File: config.mk
export PLATFORM = asap7
export DESIGN_NAME = uart_rx
export DESIGN_NICKNAME = d
export VERILOG_FILES = /design/src/rtl/uart_pkg.sv /design/src/rtl/uart_baud_tick.sv /design/src/rtl/uart_rx.sv
export SDC_FILE = /design/constraint.sdc
export NUM_CORES = 1
export LEC_CHECK = 0
export BUFFER_PORTS_ARGS = -buffer_cell BUFx4_ASAP7_75t_R
export CAP_MARGIN = 20
export CELL_PAD_IN_SITES_DETAIL_PLACEMENT = 0
export CELL_PAD_IN_SITES_GLOBAL_PLACEMENT = 2
export CORE_MARGIN = 1
export CORE_UTILIZATION = 44
export CORNER = TC
export CTS_CLUSTER_SIZE = 40
export DETAILED_ROUTE_END_ITERATION = 7
export MAX_ROUTING_LAYER = M5
export PLACE_DENSITY = 0.83
export SLEW_MARGIN = 25
export SYNTH_ARGS = -nofsm -noshare
export SYNTH_HDL_FRONTEND = slang
export SYNTH_SLANG_ARGS = --single-unit
File: constraint.sdc
# times in ps, capacitances in fF
create_clock -name clk -period 478 [get_ports clk]
set_clock_uncertainty 20 [all_clocks]
set_input_delay 47.8 -clock clk [delete_from_list [all_inputs] [get_ports clk]]
set_output_delay 47.8 -clock clk [all_outputs]
set_load 10 [all_outputs]
File: src/rtl/uart_pkg.sv
// Shared FSM state type, oversampling constants and baud-divisor helper
// for the UART receive path.
package uart_pkg;

   typedef enum logic [2:0] {
      ST_IDLE,
      ST_START,
      ST_DATA,
      ST_PARITY,
      ST_STOP,
      ST_BREAK
   } uart_state_t;

   localparam int OVS        = 16;
   localparam int SAMPLE_LO  = 7;
   localparam int SAMPLE_MID = 8;
   localparam int SAMPLE_HI  = 9;
   localparam int DATA_BITS  = 8;

   // Rounded clk_freq / (uart_freq * OVS).
   function automatic int calc_div(input int clk_freq, input int uart_freq);
      return (clk_freq + uart_freq * (OVS / 2)) / (uart_freq * OVS);
   endfunction

endpackage

File: src/rtl/uart_baud_tick.sv
// Oversample tick generator: one-cycle tick every DIV clocks, re-phased by
// a synchronous restart so the first tick lands DIV cycles after it.
module uart_baud_tick #(
   parameter logic [15:0] DIV = 16'd72
) (
   input  logic clk,
   input  logic rst,
   input  logic restart,
   output logic tick
);

   logic [15:0] r_cnt;

   assign tick = (r_cnt == DIV - 16'd1);

   always_ff @(posedge clk) begin
      if (rst || restart) begin
         r_cnt <= 16'd0;
      end else if (tick) begin
         r_cnt <= 16'd0;
      end else begin
         r_cnt <= r_cnt + 16'd1;
      end
   end

endmodule

File: src/rtl/uart_rx.sv
// 8N1 UART receiver, 16x oversampling with 3-sample majority vote and
// av/en pop interface. Define UART_RX_PARITY_EN for an 8E1 frame.
module uart_rx
   import uart_pkg::*;
#(
   parameter int clk_freq  = 133333000,
   parameter int uart_freq = 115200
) (
   input  logic       clk,
   input  logic       rst,
   input  logic       rxp,
   output logic [7:0] rx_data,
   output logic       rx_av,
   input  logic       rx_en,
   output logic       rx_frame_err,
   output logic       rx_ovr,
   output logic       rx_par_err
);

   localparam int         DIV      = calc_div(clk_freq, uart_freq);
   localparam logic [3:0] POS_LO   = 4'(SAMPLE_LO);
   localparam logic [3:0] POS_MID  = 4'(SAMPLE_MID);
   localparam logic [3:0] POS_HI   = 4'(SAMPLE_HI);
   localparam logic [2:0] LAST_BIT = 3'(DATA_BITS - 1);
`ifdef UART_RX_PARITY_EN
   localparam uart_state_t ST_AFTER_DATA = ST_PARITY;
`else
   localparam uart_state_t ST_AFTER_DATA = ST_STOP;
`endif

   logic        r_sync1;
   logic        r_sync2;
   logic        r_prev;
   uart_state_t r_state;
   logic [3:0]  r_os_cnt;
   logic [2:0]  r_bit_cnt;
   logic [7:0]  r_shift;
   logic        r_s_lo;
   logic        r_s_mid;
   logic [7:0]  r_data;
   logic        r_av;
   logic        r_frame_err;
   logic        r_ovr;
`ifdef UART_RX_PARITY_EN
   logic        r_par_err;
   logic        r_par_bad;
`endif

   logic        w_rx;
   logic        w_tick;
   logic        w_start_edge;
   logic [3:0]  w_pos;
   logic        w_decide;
   logic        w_vote;
   logic        w_par_ok;

   assign w_rx         = r_sync2;
   assign w_start_edge = (r_state == ST_IDLE) && r_prev && !w_rx;
   assign w_pos        = r_os_cnt + 4'd1;
   assign w_decide     = w_tick && (w_pos == POS_HI);
   assign w_vote       = (r_s_lo & r_s_mid) | (r_s_lo & w_rx) | (r_s_mid & w_rx);

`ifdef UART_RX_PARITY_EN
   assign w_par_ok   = !r_par_bad;
   assign rx_par_err = r_par_err;
`else
   assign w_par_ok   = 1'b1;
   assign rx_par_err = 1'b0;
`endif

   assign rx_data      = r_data;
   assign rx_av        = r_av;
   assign rx_frame_err = r_frame_err;
   assign rx_ovr       = r_ovr;

   uart_baud_tick #(
      .DIV (16'(DIV))
   ) u_baud_tick (
      .clk     (clk),
      .rst     (rst),
      .restart (w_start_edge),
      .tick    (w_tick)
   );

   // Presetting to 1 keeps reset release from looking like a start edge.
   always_ff @(posedge clk) begin
      if (rst) begin
         r_sync1 <= 1'b1;
         r_sync2 <= 1'b1;
         r_prev  <= 1'b1;
      end else begin
         r_sync1 <= rxp;
         r_sync2 <= r_sync1;
         r_prev  <= r_sync2;
      end
   end

   always_ff @(posedge clk) begin
      if (rst) begin
         r_state     <= ST_IDLE;
         r_os_cnt    <= 4'd0;
         r_bit_cnt   <= 3'd0;
         r_shift     <= 8'h00;
         r_s_lo      <= 1'b1;
         r_s_mid     <= 1'b1;
         r_data      <= 8'h00;
         r_av        <= 1'b0;
         r_frame_err <= 1'b0;
         r_ovr       <= 1'b0;
`ifdef UART_RX_PARITY_EN
         r_par_err   <= 1'b0;
         r_par_bad   <= 1'b0;
`endif
      end else begin
         r_frame_err <= 1'b0;
         r_ovr       <= 1'b0;
`ifdef UART_RX_PARITY_EN
         r_par_err   <= 1'b0;
`endif
         // A delivery later in this block overrides the pop.
         if (r_av && rx_en) begin
            r_av <= 1'b0;
         end

         case (r_state)
            ST_IDLE: begin
               if (w_start_edge) begin
                  r_os_cnt  <= 4'd0;
                  r_bit_cnt <= 3'd0;
`ifdef UART_RX_PARITY_EN
                  r_par_bad <= 1'b0;
`endif
                  r_state   <= ST_START;
               end
            end
            ST_BREAK: begin
               if (w_rx) begin
                  r_state <= ST_IDLE;
               end
            end
            default: begin
               if (w_tick) begin
                  r_os_cnt <= w_pos;
                  if (w_pos == POS_LO) begin
                     r_s_lo <= w_rx;
                  end
                  if (w_pos == POS_MID) begin
                     r_s_mid <= w_rx;
                  end
               end
               if (w_decide) begin
                  case (r_state)
                     ST_START: begin
                        r_state <= w_vote ? ST_IDLE : ST_DATA;
                     end
                     ST_DATA: begin
                        r_shift   <= {w_vote, r_shift[7:1]};
                        r_bit_cnt <= r_bit_cnt + 3'd1;
                        if (r_bit_cnt == LAST_BIT) begin
                           r_state <= ST_AFTER_DATA;
                        end
                     end
`ifdef UART_RX_PARITY_EN
                     ST_PARITY: begin
                        if ((^r_shift) ^ w_vote) begin
                           r_par_bad <= 1'b1;
                           r_par_err <= 1'b1;
                        end
                        r_state <= ST_STOP;
                     end
`endif
                     ST_STOP: begin
                        if (w_vote) begin
                           if (w_par_ok) begin
                              if (!r_av || rx_en) begin
                                 r_data <= r_shift;
                                 r_av   <= 1'b1;
                              end else begin
                                 r_ovr <= 1'b1;
                              end
                           end
                           r_state <= ST_IDLE;
                        end else begin
                           r_frame_err <= 1'b1;
                           r_state     <= ST_BREAK;
                        end
                     end
                     default: begin
                        r_state <= ST_IDLE;
                     end
                  endcase
               end
            end
         endcase
      end
   end

endmodule

======== Word-level counts from Yosys, hierarchy flattened ========
Index checks and enable logic that the tools add are counted.
cells by class
  $add $sub $neg .......................... 3
  equality and inequality tests ........... 12
  reduce and logical (&&, ||, !) cells .... 24
  bitwise operators ....................... 10
  multiplexer cells ....................... 23
operators with widths
  cell                   number
  $mux 3                 8
  $add 16x1->16 const B  1
  $eq 16x7->1 const B    1
  $pmux 3 s2             2
  $reduce_and 3->1       4
  $eq 3x3->1 const B     3
  $pmux 3 s3             1
  $eq 4x4->1 const B     2
  $mux 1                 8
  $mux 4                 2
  $pmux 4 s2             1
  $reduce_and 4->1       2
  $reduce_bool 2->1      3
  $reduce_or 6->1        1
  $not 1->1              5
  $reduce_and 5->1       1
  $reduce_or 5->1        1
  $add 4x1->4 const B    1
  $eq 4x3->1 const B     1
  $logic_and 1x1->1      4
  $ne 4x4->1 const B     1
  $reduce_or 2->1        2
  $add 3x1->3 const B    1
  $and 1x1->1            3
  10 further kinds       13
word-level totals
  input bits .............................. 4
  word-level logic and storage cells ...... 86
  register bits after elaboration ......... 50
  output and inout port bits .............. 12

======== Logic depth before layout (Yosys ltp) ========
Gate-level depths: netlist of the first run.
  depth after elaboration ................. 7
  depth in mapped cells ................... 7
  depth with buffers taken out ............ 5

======== Modules after synthesis ========
From an unflattened synthesis of the first run, not the netlist that was laid out.
unflattened totals
  cells, all modules ...................... 263
  area total of the unflattened synthesis .. 34.336 um^2
modules (own cells, without submodules)
  module          cells an instance  area an instance (um^2)  sequential area each (um^2)  times used
  uart_rx         188                23.765                   9.914                        1
  uart_baud_tick  75                 10.570                   4.666                        1

======== Least setup slack after synthesis of the first run ========
OpenSTA, ideal clock, no wires.
  path kind ............................... reg-to-reg
  start ................................... register u_baud_tick.r_cnt[1]
  end ..................................... register u_baud_tick.r_cnt[15]
  data arrival time ....................... 285.5 ps
  data required time ...................... 443.1 ps
  stages on the path, launching flop included .. 7
  path slack .............................. 157.6 ps
  period minus slack after synthesis ...... 320.4 ps
  cells stage by stage .................... DFFHQNx1 OR5x1 BUFx3 OR4x1 OR4x1 XOR2x2 AND2x4
between the ends
  longest elaborated chain between the ends .. 2
RTL lines
  item                                                                   line                  source
  start, declared                                                        uart_baud_tick.sv:12  logic [15:0] r_cnt;
  start signal, assigned                                                 uart_baud_tick.sv:22  r_cnt <= r_cnt + 16'd1;
  parallel branches: the longest is 2 deep, another holds $add 16x1->16  -
Several ways; the timed one is not identified.
A chain may end at the register's enable or synchronous reset.

======== Worst setup path after layout of the first run ========
  start ................................... register u_baud_tick.r_cnt[8]
  end ..................................... register r_bit_cnt[0]
between the ends
  longest elaborated chain between the ends .. 4
RTL lines
  item                                line                  source
  $eq 16x7->1                         uart_baud_tick.sv:14  assign tick = (r_cnt == DIV - 16'd1);
  $logic_and 1x1->1                   uart_rx.sv:60         assign w_decide = w_tick && (w_pos == POS_HI);
  $reduce_bool 2->1 (no source line)  -
  $reduce_and 4->1 (no source line)   -
  end signal, assigned                uart_rx.sv:158        r_bit_cnt <= r_bit_cnt + 3'd1;
  end, declared                       uart_rx.sv:36         logic [2:0] r_bit_cnt;
Every way passes these cells.

==> results of run 1 <==
[power by group]
part           total (mW)  switching, mW  internal [mW]
Sequential          0.137        0.00771          0.129
Clock              0.0747         0.0403         0.0343
Combinational      0.0890         0.0557         0.0333
Total               0.300          0.104          0.197
[worst register-to-register path, stage delays in order (launching register included)]
cell	delay, ps
DFFHQNx1	79
AND4x1	38
AND4x1	44
AND4x1	82
AND5x1	54
AO221x1	22
[state kept, by name (all words and copies together) (netlist names)]
name,cells
r_bit_cnt,3
r_os_cnt,4
r_prev,1
r_s_lo,1
r_s_mid,1
r_shift,8
r_state,3
r_sync1,1
r_sync2,1
rx_av,1
rx_data,8
rx_frame_err,1
rx_ovr,1
u_baud_tick.r_cnt,16
[cell usage after synthesis]
library cell  instances  area [um^2]
OA211x2               9         1.05
AO31x2                1        0.233
AO32x1                1        0.117
AND2x2                8        0.700
OR2x2                12         1.05
AND3x1               22         1.92
AOI211x1             10         1.75
OA21x2                9        0.919
DFFHQNx1             50         14.6
OR3x1                10        0.875
AO33x2                1        0.146
AOI21x1              10         1.17
AND2x4                1        0.146
AO211x2               1        0.233
TIELOx1               1       0.0437
BUFx3                 3        0.262
NOR2x1               10        0.875
NAND2x1              23         2.01
OR4x1                 3        0.306
XOR2x2                4        0.642
AND5x1                9         1.05
BUFx2                13        0.948
BUFx6f                1        0.146
OAI21x1               5        0.583
AOI221x1              3        0.612
AND4x1               13         1.33
XNOR2x2               1        0.160
AO21x1                6        0.525
INVx1                34         1.49
NAND3x1               1        0.160
NOR3x1                1        0.160
AO221x1               2        0.292
OR5x1                 2        0.233
[per-stage QoR]
step,area (um^2),power [mW],cells,util [%]
finish,40.0,0.300,355,49.4
global route,40.0,0.310,355,49.4
CTS,40.0,0.302,355,49.4
detailed placement,38.8,0.231,344,48.0
global placement,38.8,0.232,344,48.0
floorplan,36.7,0.225,280,-
[routing by layer]
layer | up-vias | GRT usage [%]
M6 | 0 | -
M3 | 67 | 12.3
M1 | 995 | -
M4 | 17 | 1.50
M5 | 0 | 1.93
M7 | - | -
M2 | 1285 | 14.2
[logic make-up after synthesis]
family                    Yosys count  share of synthesized area [%]
xor gates and xnor gates            5                           2.18
and+or+nand+nor                   115                           29.5
buffers and inverters              51                           7.74
DFF                                50                           39.7
other                               1                          0.119
AOI/OAI and AO/OA                  58                           20.8
[final timing paths]
| check | startpoint | to | slack, ps | depth (start not counted) |
|---|---|---|---|---|
| worst max-delay path | u_baud_tick.r_cnt[8] | r_bit_cnt[0] | 128 | 5 |
| worst min-delay path | rxp | r_sync1 | 8 | 3 |
| worst max register to register | u_baud_tick.r_cnt[8] | r_bit_cnt[0] | 128 | 5 |
| worst min register to register | r_sync1 | r_sync2 | 24 | 1 |
[what timing repair did]
| action | 4_1_cts | 5_1_grt |
|---|---|---|
| endpoints found under the hold margin | 11 | 0 |
| hold buffers | 3 | 0 |
| setup buffers | 0 | 0 |
[area by class of cell]
type                       count  area, um^2
fill                         410        40.9
multi-input combinational    178        19.2
sequential                    50        14.6
tap                           66        1.92
timing repair buffer          18        1.74
inverter                      34        1.49
clock buffer                   7       0.875
clock inverter                 1      0.0729
tie                            1      0.0437
==> flow_summary.json, run 1 <==
{
  "wl_m2_um": 259,
  "ys_seq_area_share_pct": 39.7,
  "synth_cell_types": 33,
  "grt_max_degree": 23,
  "coreArea_um2": 80.8,
  "cts-root-buf": "BUFx2",
  "worst-path-buf-inv": 0,
  "syn-num-nets": 284,
  "clock_path_buffers": 2,
  "layout_common_cells": "DFFHQNx1, INVx1, NAND2x1, AND3x1, BUFx4",
  "cts_tree": "done",
  "cp_common_cell": "AND4x1",
  "grt_setup_unrepaired": "no",
  "wl_m3_um": 288,
  "ys_warn_count": 1,
  "initial_utilization_pct": 45.4,
  "crit_family": "simple AND/OR/NAND/NOR gates",
  "max_freq_ghz": 2.85,
  "worstSetupPathType": "flip-flop to flip-flop",
  "period_share_pct": 73.3,
  "layout_setup_ws_ps": 128,
  "die_x_um": 11.1,
  "slew_headroom_pct": 64.0,
  "gp_congestion": 0.554,
  "dieArea_um2": 124,
  "drtAntennaViolNets": 0,
  "rows": 33,
  "p_leak_nw": 36.2,
  "ctsHtreeMaxLevel": 2,
  "drt-wirelength-per-cell_um": 1.66,
  "max_cap_viol_count": 0,
  "route.vias.total": 2364,
  "hold-worst-slack_ps": 8.15,
  "grt-ovfl-total": 0,
  "wirelength_um": 591,
  "nNetsFinal": 292,
  "grt_pass1_vias": 2219,
  "grt_usage_pct": 8.03,
  "dp_hpwl_um": 427,
  "end_kind": "flip-flop",
  "syn-cell-area_um2": 36.7,
  "p_per_area_nw_per_um2": 7520,
  "highest_layer": "M5",
  "post-place-ws_ps": 130,
  "setup_tns_ps": 0,
  "critPathSlowestCell": "AND4x1",
  "clkSlewWorstSetupHoldPaths_ps": 47,
  "grt_pass1_wl_mm": 1.00,
  "drive_gt1_share_pct": 25.3,
  "status": "completed",
  "clock_latency_ps": 58,
  "first_pass_iters": 3,
  "wl_m4_um": 28,
  "diodes": 0,
  "min_period_ps": 350,
  "cts_sinks": 50,
  "tightest_slew_ps": 115,
  "cts_made_buffers": 5,
  "ys_seq_elements": 50,
  "fp.dieH_um": 11.1,
  "vdd_ir_drop_max_mv": 2.34,
  "path_cells": "AND4x1 -> AND4x1 -> AND4x1 -> AND5x1 -> AO221x1",
  "area_delta_synth_final_pct": 8.86,
  "crit_path_max_fanout": 15,
  "io_buffers": 14,
  "layout_commonest_cell": "DFFHQNx1",
  "slowest_delay_ps": 82,
  "hold_viol": 0,
  "drtIter0Drc": 53,
  "setup_violations": 0,
  "required_ps": 504,
  "drcViolationCount": 0,
  "syn_inst": 280,
  "avgSynthCellArea_um2": 0.131,
  "arrival_ps": 376,
  "slew_viol_final": 0,
  "cts_resized": 0,
  "ios": 16,
  "viasPerCell": 6.66,
  "hp-class": "primary input to flip-flop",
  "start_kind": "flip-flop"
}
No activity file was read; power rests on OpenSTA's default activity.
==> run 2, diff against run 1 <==
- ABC_AREA: not set -> 1
- CORE_UTILIZATION: 44 -> 37
- PLACE_DENSITY: 0.83 -> 0.75
- clock period: 478 -> 290 ps (I/O delays scaled with it)
==> flow_summary.json, run 2 <==
{
  "ys_seq_elements": 50,
  "tightest_slew_ps": 52.4,
  "die_x_um": 12.1,
  "largest_register_ffs": 16,
  "coreArea_um2": 101,
  "grt_usage_pct": 6.57,
  "max_cap_viol_count": 0,
  "arrival_ps": 312,
  "grt_setup_unrepaired": "yes",
  "ys.flop_type": "DFFHQNx1",
  "rows": 37,
  "clock_latency_ps": 61,
  "dp.cells": 403,
  "dieArea_um2": 147,
  "drtIter0Drc": 25,
  "clkSlewWorstSetupHoldPaths_ps": 50,
  "ys_warn_count": 1,
  "start_kind": "flip-flop",
  "synth_compound_area_share_pct": 17.1,
  "cts-root-buf": "BUFx2",
  "grt_pass1_vias": 2385,
  "io_buffers": 14,
  "gp_congestion": 0.522,
  "initial_utilization_pct": 37.7,
  "grt-ovfl-total": 0,
  "ctsHtreeMaxLevel": 2,
  "hold_viol": 0,
  "p_total_uw": 404,
  "end_kind": "flip-flop",
  "fill_cells": 541,
  "clock_path_buffers": 2,
  "ios": 16,
  "status": "completed",
  "hp-class": "primary input to flip-flop",
  "area_delta_synth_final_pct": 20.1,
  "fp.dieH_um": 12.1,
  "synth_xor_area_share_pct": 0.422,
  "ys_seq_area_share_pct": 38.3,
  "diodes": 0,
  "avgSynthCellArea_um2": 0.132,
  "layout_common_cells": "DFFHQNx1, BUFx3, INVx1, NOR2x1, AO21x1",
  "first_pass_iters": 2,
  "async_flop_share_pct": 0,
  "netlist.area_leader.share_pct": 38.3,
  "syn-cell-area_um2": 38.0,
  "crit_path_max_fanout": 9,
  "layout_commonest_cell": "DFFHQNx1",
  "slew_headroom_pct": 83.6,
  "drtAntennaViolNets": 0,
  "drt-wirelength-per-cell_um": 1.35,
  "top_register": "u_baud_tick.r_cnt",
  "synth_commonest_cells": "DFFHQNx1, INVx1, NOR2x1",
  "syn_inst": 289,
  "slew_viol_final": 0,
  "synth-adder-area-share_pct": 0.345,
  "seq_area_um2": 14.6,
  "hold-worst-slack_ps": 3.92,
  "viasPerCell": 5.67,
  "p_leak_nw": 45.6,
  "synth_cell_types": 35,
  "dp_hpwl_um": 445,
  "rrSetupSlack_ps": 2,
  "cts_made_buffers": 5,
  "synth_comb_area_leader": "simple AND/OR/NAND/NOR gates",
  "synth.most_common_cell": "DFFHQNx1",
  "grt_max_degree": 17,
  "setup_violations": 0,
  "cts_sinks": 50,
  "syn-num-nets": 293,
  "nNetsFinal": 350,
  "grt_pass1_wl_um": 999,
  "period_share_pct": 99.3,
  "drcViolationCount": 0,
  "synth.area.top_cells": "DFFHQNx1, AOI21x1, NOR2x1, NOR2x2, OAI21x1",
  "max_freq_ghz": 3.47,
  "drive_gt1_share_pct": 36.9,
  "multi_input_area_um2": 20.9,
  "cts_tree": "done",
  "yosysTopAreaCell": "DFFHQNx1",
  "min_period_ps": 288,
  "synth-simple-area-share_pct": 36.7,
  "route.vias.total": 2387,
  "p_per_area_nw_per_um2": 8840,
  "required_ps": 314,
  "stdcell_count": 421,
  "vdd_ir_drop_max_mv": 2.78,
  "wirelength_um": 568,
  "worstSetupPathType": "flip-flop to flip-flop"
}
-- run 2: path summary, 6_finish.rpt --
kind	end	cells after the start	start
hold / removal	rx_av	4	rx_en
hold reg to reg	r_sync2	1	r_sync1
setup reg to reg	r_shift[2]	7	u_baud_tick.r_cnt[0]
setup / recovery	r_shift[2]	7	u_baud_tick.r_cnt[0]
-- run 2: through the flow --
step / setup TNS (ps) / setup slack (ps) / area (um^2) / utilization [%]
after floorplan: -5.68 / -2.84 / 38.0 / -
after global placement: 0 / 1.62 / 43.7 / 43.3
after detailed placement: -16.5 / -3.51 / 43.7 / 43.3
after CTS: -8.81 / -1.81 / 45.3 / 44.9
after global routing: -221 / -13.9 / 45.7 / 45.3
final: 0 / 1.93 / 45.7 / 45.3
-- run 2: kinds of logic after synthesis --
family,after synthesis
AO/OA/AOI/OAI,61
XOR/XNOR,1
adder cells (fa/ha/maj),1
buffers and inverters,47
flip-flops,50
other,1
AND/OR/NAND/NOR,128
-- run 2: cell type report --
type	instances	area share, %
inverter	40	3.99
clock inverter	1	0.255
timing repair buffer	57	11.2
multi-input combinational	191	45.8
tie	1	0.0958
tap	74	4.72
clock buffer	7	2.01
sequential	50	31.9
-- run 2: metal layers --
layer / vias to the layer above / global-route usage [%] / wire length (um)
M1: 1050 / - / -
M2: 1281 / 11.4 / 253
M3: 44 / 10.1 / 278
M4: 12 / 1.61 / 24
M5: 0 / 1.45 / 12
M6: 0 / - / 0
M7: - / - / 0
-- run 2: power by group --
part	internal [mW]	leakage [nW]	switching, mW
Combinational	0.0270	33.4	0.0359
Sequential	0.206	10.9	0.00259
Clock	0.0606	1.35	0.0718
Total	0.293	45.6	0.110
-- run 2: what timing repair did --
| item | 4_1_cts | 5_1_grt |
|---|---|---|
| hold buffers | 6 | 0 |
| resized for setup | 0 | 4 |
| setup buffers | 2 | 2 |
| setup endpoints to repair | 20 | 26 |
| hold endpoints to repair | 9 | 0 |
| pin swaps | 10 | 1 |
-- run 2: critical path, cell delays in order, from the launching register on --
cell and delay, ps:
DFFHQNx1 72, NOR2x2 26, NAND3x2 22, NOR3x2 30
NAND2x2 31, NOR2x2 27, AO21x1 29, AOI21x1 13
